File: config.mk
export PLATFORM = asap7
export DESIGN_NAME = softmax_norm_ctrl
export DESIGN_NICKNAME = d
export VERILOG_FILES = /design/src/rtl/softmax_norm_ctrl.sv
export SDC_FILE = /design/constraint.sdc
export NUM_CORES = 1
export LEC_CHECK = 0
export BUFFER_PORTS_ARGS = -buffer_cell BUFx2_ASAP7_75t_R
export CORE_MARGIN = 1.2
export CORE_UTILIZATION = 50
export CORNER = TC
export DETAILED_ROUTE_END_ITERATION = 6
export GPL_TIMING_DRIVEN = 0
export PLACE_DENSITY = 0.72
export REMOVE_ABC_BUFFERS = 1
export SYNTH_ARGS = -nofsm -noshare
export SYNTH_HDL_FRONTEND = slang
export SYNTH_SLANG_ARGS = --single-unit
File: constraint.sdc
# times in ps, capacitances in fF
create_clock -name clk -period 360 [get_ports clk]
set_clock_uncertainty 5 [all_clocks]
set_input_delay 0 -clock clk [delete_from_list [all_inputs] [get_ports clk]]
set_output_delay 0 -clock clk [all_outputs]
set_load 1 [all_outputs]
File: src/rtl/softmax_norm_ctrl.sv
// Normalisation sequencer for softmax exponential sums: a leading-one detector drives a
// fixed-latency IDLE/DETECT/NORM/OUT FSM producing (mantissa, signed exponent) with back-pressure.
module softmax_norm_ctrl #(
   parameter int Q_FRAC = 16,
   parameter int MANT_W = 16,
   parameter int EXP_W  = 7
) (
   input  logic              clk,
   input  logic              rst_n,
   input  logic              clear,
   input  logic              in_valid,
   output logic              in_ready,
   input  logic [31:0]       in_num,
   output logic              out_valid,
   input  logic              out_ready,
   output logic [MANT_W-1:0] out_mant,
   output logic [EXP_W-1:0]  out_exp,
   output logic              out_zero,
   output logic              busy
);

   typedef enum logic [1:0] {
      ST_IDLE   = 2'd0,
      ST_DETECT = 2'd1,
      ST_NORM   = 2'd2,
      ST_OUT    = 2'd3
   } state_t;

   state_t      state_r;
   logic [31:0] num_r;
   logic [4:0]  pos_r;
   logic        zero_r;

   logic [31:0]       shift_s;
   logic [MANT_W-1:0] mant_s;
   logic [EXP_W-1:0]  exp_s;

   // Highest set bit index; returns 0 for a zero word (callers track zero separately).
   function automatic logic [4:0] lod(input logic [31:0] v);
      logic [4:0] p;
      p = 5'd0;
      for (int i = 0; i < 32; i++) begin
         if (v[i]) begin
            p = 5'(i);
         end
      end
      return p;
   endfunction

   // Left-justify the leading one and derive the unbiased exponent.
   always_comb begin
      shift_s = num_r << (5'd31 - pos_r);
      mant_s  = shift_s[31 -: MANT_W];
      // Zero-extend then subtract modulo 2^EXP_W yields the two's-complement result.
      exp_s   = EXP_W'(pos_r) - EXP_W'(Q_FRAC);
   end

   // Sequencer state and registered result outputs.
   always_ff @(posedge clk or negedge rst_n) begin
      if (!rst_n) begin
         state_r   <= ST_IDLE;
         num_r     <= 32'd0;
         pos_r     <= 5'd0;
         zero_r    <= 1'b0;
         out_valid <= 1'b0;
         out_mant  <= {MANT_W{1'b0}};
         out_exp   <= {EXP_W{1'b0}};
         out_zero  <= 1'b0;
      end else if (clear) begin
         state_r   <= ST_IDLE;
         out_valid <= 1'b0;
      end else begin
         case (state_r)
            ST_IDLE: begin
               if (in_valid) begin
                  num_r   <= in_num;
                  state_r <= ST_DETECT;
               end
            end
            ST_DETECT: begin
               pos_r   <= lod(num_r);
               zero_r  <= (num_r == 32'd0);
               state_r <= ST_NORM;
            end
            ST_NORM: begin
               if (zero_r) begin
                  out_mant <= {MANT_W{1'b0}};
                  out_exp  <= {EXP_W{1'b0}};
               end else begin
                  out_mant <= mant_s;
                  out_exp  <= exp_s;
               end
               out_zero  <= zero_r;
               out_valid <= 1'b1;
               state_r   <= ST_OUT;
            end
            ST_OUT: begin
               if (out_ready) begin
                  out_valid <= 1'b0;
                  state_r   <= ST_IDLE;
               end
            end
            default: begin
               out_valid <= 1'b0;
               state_r   <= ST_IDLE;
            end
         endcase
      end
   end

   assign in_ready = (state_r == ST_IDLE);
   assign busy     = (state_r != ST_IDLE);

endmodule

==> summary.txt, run 1 <==
Status -> complete, but fails checks
Violated checks -> negative hold slack
Area share of and/or/nand/nor cells after synthesis -> 0.212
Largest net degree at the start of global routing -> 64
Detail Route M4 WL -> 156 um
Num CTS Buffers -> 9
Routed wire length -> 1.56 mm
Vias in the first global route -> 5583
Post-placement cell area -> 75.7 sq um
Htree depth -> 3
Initial Util -> 0.521
CORE AREA -> 132 sq um
Final core occ -> 0.662
Routed vias -> 6009
Register share of total power -> 0.248
RSZ-0062 raised after global routing -> no
Combinational power share -> 0.639
Die Ht -> 14.1 um
Total Neg Setup Slack -> 0 ps
Final setup fails -> 0
Yosys warning count -> 1
VDD IR max -> 5.12 mV
M3 wire length -> 782 um
Final hold vios -> 3
Type of the most critical hold path -> in -> async
Crit end category -> register
Total track usage -> 0.0966
TritonRoute pass-1 iters -> 4
Wire per inst -> 1.78 um
Primary FF master, synth -> DFFASRHQNx1
Drt initial violations -> 127
Net Sw Frac -> 0.396
PwrDens -> 15800 nW/um^2
Post-synthesis compound-gate area fraction -> 0.336
Root Buffer -> BUFx4
Finished Cell Area -> 87.6 sq um
DRC Markers -> 0
Synth cell types -> 33
Clock power share -> 0.113
Post-synth ARST share -> 1.00
DP HPWL -> 1.04 mm
Max cap viols -> 0
P_sw -> 547 uW
Critical-path top delay cell -> DFFASRHQNx1
Die Wd -> 14.1 um
TritonCTS clock tree -> built
Critical path, cell by cell -> INVx2, AND2x2, OA21x2, AO21x1, OR3x1, OA211x2, AO21x2
Critical path depth -> 7
Hold slack final -> -3.66 ps
Syn Inst Count -> 558
Slew headroom -> 0.137
FP Rows -> 42
Most frequent cells in the layout -> BUFx2 (186), OA211x2 (76), AO21x1 (67)
Routability cong. -> 0.579
Fin crit period -> 354 ps
Actual slew at the worst max-slew pin -> 276 ps
Setup crit start kind -> register
GRT overflow -> 0
Worst Path Required -> 411 ps
Worst r2r path cells -> 7
Crit path max-delay family -> flip-flops
DIE AREA -> 200 sq um
XOR/XNOR share of the synthesized area -> 0
# diodes -> 0
Lkg Pwr -> 0.0652 uW
Max FO, Critical Path -> 21
CTS clk-pin slew, worst paths -> 22 ps
Syn Std Cell Area -> 68.9 sq um
Main combinational cell family by area after synthesis -> compound AO/OA/AOI/OAI gates
I/O Buffers -> 63
Worst skew pair latency -> 63 ps
Clock buffer depth -> 2
Register area share after synthesis -> 0.347
I/O pins -> 64
Internal power -> 835 uW
First-pass GRT wire length -> 2.54 mm
Share of cells above drive strength 1 -> 0.444
M2 WL -> 566 um
Post-synthesis adder-cell area fraction -> 0
Final nets -> 821
Routed Antenna Nets -> 0
Clk sink count -> 63
CP arrival -> 405 ps
Most frequent standard cell in the layout excluding fill and tap cells -> BUFx2
Synth Register Bits -> 63
Critical path class -> reg -> reg
Area growth, synth to finish -> 27.1%
CP max stage delay -> 104 ps
Worst path bufs/invs -> 1
Max Clk Rate -> 2820 MHz
Slew Limit Fails -> 0
Mapped Avg Cell Area -> 0.123 sq um
Via/cell ratio -> 6.89
Final period utilization -> 0.984
Yosys cell counts, types with 5 or more instances:
| library cell | instances | area (sq um) |
|---|---|---|
| OR3x1 | 36 | 3.15 |
| OAI21x1 | 8 | 0.933 |
| AO22x1 | 9 | 1.18 |
| NAND2x1 | 40 | 3.50 |
| AND2x2 | 12 | 1.05 |
| OA211x2 | 76 | 8.86 |
| AND3x1 | 15 | 1.31 |
| NOR2x1 | 38 | 3.32 |
| DFFASRHQNx1 | 63 | 23.9 |
| INVx1 | 63 | 2.76 |
| OA21x2 | 31 | 3.16 |
| AO21x1 | 67 | 5.86 |
| BUFx3 | 5 | 0.437 |
| AO32x1 | 7 | 0.816 |
| AOI21x1 | 9 | 1.05 |
| BUFx2 | 41 | 2.99 |
| AND4x1 | 10 | 1.02 |
metal layers:
metal / up-vias / part of all wire / track usage
M3: 380 / 0.50 / 0.201
M1: 2360 / - / -
M4: 48 / 0.10 / 0.0223
M7: - / 0 / 0
M5: 0 / 0.032 / 0.0314
M2: 3221 / 0.36 / 0.215
M6: 0 / 0 / 0
logic make-up (layout without fill, tap and decap cells):
kind of cell	count (synthesis)	count (layout)
other	1	63
AO/OA/AOI/OAI	216	216
buffers and inverters	116	284
AND/OR/NAND/NOR	162	162
flip-flops	63	63
power groups by stage:
stage	Combinational, uW	Sequential (uW)	Clock, uW
4_1_cts	861	347	156
2_1_floorplan	629	388	0
3_3_place_gp	744	405	0
5_1_grt	924	348	161
3_5_place_dp	788	378	0
6_report	883	343	156
final timing paths:
kind	from	end	slack, ps
max in group asynchronous	rst_n	num_r[11]	292
min in group clk	in_num[26]	num_r[26]	2
max	pos_r[4]	out_mant[13]	6
max reg2reg	pos_r[4]	out_mant[13]	6
min reg2reg	out_zero	out_zero	53
min	rst_n	out_exp[1]	-4
registers in the layout (all words and copies together) (netlist names):
signal	cells
num_r	32
out_exp	5
out_mant	16
out_valid	1
out_zero	1
pos_r	5
state_r	2
zero_r	1
worst register-to-register path: cells and delay by family, from the launching register on:
| family | cells | stage delay, ps |
|---|---|---|
| AOI/OAI and AO/OA | 4 | 104 |
| buffers and inverters | 1 | 61 |
| and+or+nand+nor | 2 | 72 |
| DFF | 1 | 104 |
layout make-up:
cell class / count / area, sq um
fillers: 693 / 44.7
multi-input cells: 378 / 37.7
flip-flops and latches: 63 / 23.9
repair buffers: 204 / 16.1
inverters: 65 / 2.96
tie cells: 63 / 2.76
well taps: 84 / 2.45
clock buffers: 13 / 1.57
clock inverters: 2 / 0.146
timing repair:
action                                  CTS  global route
hold buffers                            121             1
endpoints found under the setup margin   17            12
setup buffers                             5             6
resized for setup                         5             1
hold endpoints to repair                101             1
per-stage QoR:
step / total power, uW / instances / setup WS (ps)
final: 1380 / 872 / 5.87
after global routing: 1430 / 872 / 0.263
after CTS: 1360 / 865 / 4.98
after detailed placement: 1170 / 724 / -140
after global placement: 1150 / 716 / -238
after floorplan: 1020 / 569 / -166
(Power assumes the default switching activity.)
==> inputs of run 2 (changes only) <==
Settings changed: PLACE_DENSITY 0.72 to unset, PLACE_DENSITY_LB_ADDON set to 0.12.
==> run 2 against run 1 <==
  * The run now ends clean
  * Via count rose by 0.25%
  * Non-clock buffer count fell by 3
  * Combinational power barely moved
  * Utilization fell by 0.077 points
  * Clock power fell by 3%
  * Final cell count fell by 0.57%
  * Fmax rose by 0.21%
==> summary.txt, run 2 (synthesized netlist as in run 1, its figures left out) <==
Status -> complete, no violations
CTS clk-pin slew, worst paths -> 20 ps
GRT overflow -> 0
I/O pins -> 64
Max Clk Rate -> 2830 MHz
Max cap viols -> 0
Worst skew pair latency -> 62 ps
Initial Util -> 0.521
Clk sink count -> 63
Routed vias -> 6024
Hold slack final -> 1.19 ps
CP arrival -> 405 ps
Net Sw Frac -> 0.391
Largest Register -> num_r
CORE AREA -> 132 sq um
I/O Buffers -> 63
Root Buffer -> BUFx4
Finished Layout Cells -> 867
Share of cells above drive strength 1 -> 0.441
Final core occ -> 0.661
Clock power share -> 0.110
Total Neg Setup Slack -> 0 ps
Most frequent cells in the layout -> BUFx2 (179), OA211x2 (76), AO21x1 (67)
First-pass GRT wire length -> 2.50 mm
Setup crit start kind -> register
Largest net degree at the start of global routing -> 64
Setup slack, reg-to-reg -> 7 ps
Final period utilization -> 0.982
Critical path class -> reg -> reg
Slew headroom -> 0.164
RSZ-0062 raised after global routing -> no
DP HPWL -> 1.04 mm
Num CTS Buffers -> 9
Filler Cells Inserted -> 731
FP Rows -> 42
Crit Reg-Reg Endpoint -> out_mant[8]
Combinational power share -> 0.642
Routed wire length -> 1.55 mm
Via/cell ratio -> 6.95
Max reg flops -> 32
DRC Markers -> 0
Die Wd -> 14.1 um
Clock buffer depth -> 2
Worst r2r path cells -> 5
Die Ht -> 14.1 um
Register share of total power -> 0.248
Drt initial violations -> 205
Worst Path Required -> 411 ps
DIE AREA -> 200 sq um
Htree depth -> 3
Crit Reg-Reg Startpoint -> pos_r[3]
Crit end category -> register
Final nets -> 818
PwrDens -> 15700 nW/um^2
Vias in the first global route -> 5296
Routed Antenna Nets -> 0
Reg area -> 23.9 sq um
VDD IR max -> 4.90 mV
Multi-input gate area -> 37.7 sq um
Lkg Pwr -> 0.0655 uW
Final hold vios -> 0
# diodes -> 0
Largest regs -> num_r x32, out_mant x16
Total track usage -> 0.0959
Area growth, synth to finish -> 26.9%
TritonCTS clock tree -> built
P_sw -> 538 uW
Final setup fails -> 0
Actual slew at the worst max-slew pin -> 268 ps
Slew Limit Fails -> 0
Max FO, Critical Path -> 22
Type of the most critical hold path -> in -> async
TritonRoute pass-1 iters -> 4
Internal power -> 838 uW
Most frequent standard cell in the layout excluding fill and tap cells -> BUFx2
Fin crit period -> 353 ps
Routability cong. -> 0.581
Wire per inst -> 1.79 um
Dpl cells -> 724
run 2: cell types whose count changed in the layout (fill, tap and decap cells not counted), sizes merged:
cell  before  now
BUF      217  214
INV       67   65
run 2: critical path, cell delays in order, from the launching register on:
cell         delay (ps)
DFFASRHQNx1         129
INVx2                67
OR3x1                44
OA211x2              35
OR3x1                31
AO32x1               30
run 2: what timing repair did:
item,4_1_cts,5_1_grt
endpoints found under the hold margin,100,9
pin swaps,0,0
hold buffers,107,9
setup endpoints to repair,17,11
resized for setup,5,2
cloned,2,0
setup buffers,7,6
run 2: per-stage QoR:
stage	instance area (sq um)	worst slack, ps	power, uW
3_5_place_dp	75.9	-139	1170
5_1_grt	87.5	0.689	1430
2_1_floorplan	67.2	-166	1020
3_3_place_gp	74.3	-242	1150
6_report	87.5	6.62	1380
4_1_cts	86.2	3.30	1370
run 2: power groups by stage:
stage	Clock, uW	Combinational [uW]	Sequential (uW)
global route	159	927	348
global placement	0	745	406
finish	151	884	341
detailed placement	0	794	375
floorplan	0	629	388
CTS	153	873	342
run 2: how the worst max path moves through the flow:
stage                        start           end  slack, ps  cells past startpoint
after detailed placement  pos_r[2]  out_mant[13]       -139                      5
after global placement    pos_r[1]  out_mant[14]       -242                      7
after CTS                 pos_r[1]   out_mant[8]          3                      9
final                     pos_r[3]   out_mant[8]          7                      5
after floorplan           pos_r[1]  out_mant[15]       -166                      7
after global routing      pos_r[1]   out_mant[8]        0.7                      9
run 2: area by class of cell:
type | count | share of cell area
Clock buffer | 13 | 0.0188
Inverter | 65 | 0.0337
Multi-Input combinational cell | 378 | 0.431
Sequential cell | 63 | 0.273
Tap cell | 84 | 0.0280
Tie cell | 63 | 0.0315
Timing Repair Buffer | 201 | 0.183
run 2: routing by layer:
metal	GRT usage	routed length (um)	vias to the layer above
M4	0.0253	158	36
M7	0	0	-
M6	0	0	0
M3	0.190	762	385
M1	-	-	2352
M2	0.226	588	3251
M5	0.0275	40	0
==> inputs of run 3 (changes only) <==
Settings changed: CORE_UTILIZATION 50 to 30.
==> run 3 against run 2 <==
  * Global-route usage down 2.8 points
  * Register-to-register slack better by 3 ps
  * Critical path depth up 3
  * Critical endpoint is now out_mant[13]
  * Sequential cell count unchanged
  * Largest cell class unchanged
==> summary.txt, run 3 (synthesized netlist as in run 1, its figures left out) <==
Wire per inst -> 1.84 um
Clock buffer depth -> 2
I/O Buffers -> 63
Clk sink count -> 63
Largest net degree at the start of global routing -> 64
Vias in the first global route -> 5494
Detail Route M4 WL -> 103 um
Lkg Pwr -> 0.0677 uW
Worst setup path start -> pos_r[0]
Die Ht -> 17.6 um
Crit end category -> register
Final hold vios -> 0
Drt initial violations -> 143
Type of the most critical hold path -> in -> reg
Max cap viols -> 0
I/O pins -> 64
Most frequent standard cell in the layout excluding fill and tap cells -> BUFx2
CP arrival -> 402 ps
Routed vias -> 5976
GR peak layer -> M2
CORE AREA -> 224 sq um
Max Clk Rate -> 2860 MHz
Routed wire length -> 1.70 mm
Actual slew at the worst max-slew pin -> 136 ps
M3 wire length -> 802 um
Worst Path Required -> 412 ps
Final core occ -> 0.404
Largest regs -> num_r x32, out_mant x16
Fin crit period -> 350 ps
Slew Limit Fails -> 0
Hold slack final -> 6.24 ps
Critical path class -> reg -> reg
Max FO, Critical Path -> 18
First-pass GRT wire length -> 2.68 mm
TritonRoute pass-1 iters -> 4
RSZ-0062 raised after global routing -> no
Final setup fails -> 0
Num CTS Buffers -> 9
Largest Register -> num_r
M2 GRT Util -> 0.165
Routed Antenna Nets -> 0
M4 usage -> 0.0175
Htree depth -> 3
TritonCTS clock tree -> built
Hold path startpoint -> in_valid
DIE AREA -> 308 sq um
Final period utilization -> 0.973
Initial Util -> 0.308
Setup crit start kind -> register
Die Wd -> 17.6 um
Root Buffer -> BUFx4
Max reg flops -> 32
Status -> complete, no violations
Routability cong. -> 0.542
Share of cells above drive strength 1 -> 0.460
Worst skew pair latency -> 63 ps
Design Power -> 1370 uW
M3 usage -> 0.130
Area growth, synth to finish -> 31.1%
Via/cell ratio -> 6.50
Total track usage -> 0.0675
Final nets -> 843
PwrDens -> 15100 nW/um^2
# diodes -> 0
VDD IR max -> 3.60 mV
Most frequent cells in the layout -> BUFx2 (207), OA211x2 (76), AO21x1 (67)
CTS clk-pin slew, worst paths -> 22 ps
Crit Reg-Reg Startpoint -> pos_r[0]
DRC Markers -> 0
FP Rows -> 55
M2 WL -> 749 um
DP HPWL -> 1.18 mm
GRT overflow -> 0
Slew headroom -> 0.576
==> run 3: cell count changes in the layout (fill, tap and decap cells not counted), sizes merged <==
cell  change
INV       +3
BUF      +24
==> run 3: path summary, 6_finish.rpt <==
check | to | slack [ps] | depth (start not counted)
max | out_mant[13] | 10 | 8
min | num_r[30] | 6 | 5
max reg2reg | out_mant[13] | 10 | 8
min reg2reg | out_zero | 53 | 1
max in group asynchronous | num_r[12] | 305 | 6
min in group asynchronous | out_exp[3] | 13 | 6
==> run 3: layout make-up <==
type / count / area [sq um]
Clock buffer: 12 / 1.24
Clock inverter: 3 / 0.233
Fill cell: 1209 / 133
Inverter: 65 / 2.96
Multi-Input combinational cell: 378 / 37.7
Sequential cell: 63 / 23.9
Tap cell: 110 / 3.21
Tie cell: 63 / 2.76
Timing Repair Buffer: 226 / 18.3
==> run 3: what timing repair did <==
action | CTS | global route
setup buffers | 7 | 5
endpoints found under the setup margin | 17 | 13
pin swaps | 0 | 1
endpoints found under the hold margin | 87 | 63
hold buffers | 138 | 4
gates resized for setup | 4 | 5
==> run 3: report_power, final <==
part           internal, uW  switching [uW]  total, uW
clock network          62.9            75.3        138
registers               272            68.9        341
logic                   480             407        887
total                   815             551       1370
==> run 3: layer usage <==
metal	part of all wire	up-vias
M7	0	-
M6	0	0
M5	0.024	0
M4	0.061	49
M3	0.47	234
M2	0.44	3289
M1	-	2404
==> run 3: through the flow <==
stage / setup TNS, ps / instances / instance area [sq um] / setup slack, ps
final: 0 / 920 / 90.3 / 9.80
after detailed placement: -2062 / 750 / 76.6 / -151
after global placement: -7654 / 742 / 75.0 / -256
after CTS: 0 / 909 / 88.7 / 6.08
after floorplan: -4616 / 569 / 67.2 / -166
after global routing: 0 / 920 / 90.3 / 4.08
==> run 3: worst max-delay path, cell delays in order, from the launching register on <==
cell and delay [ps]:
DFFASRHQNx1 73, BUFx3 39, BUFx6f 32, OA211x2 44, OR3x1 29, OA211x2 39
AO21x1 23, OA211x2 31, AO21x2 25
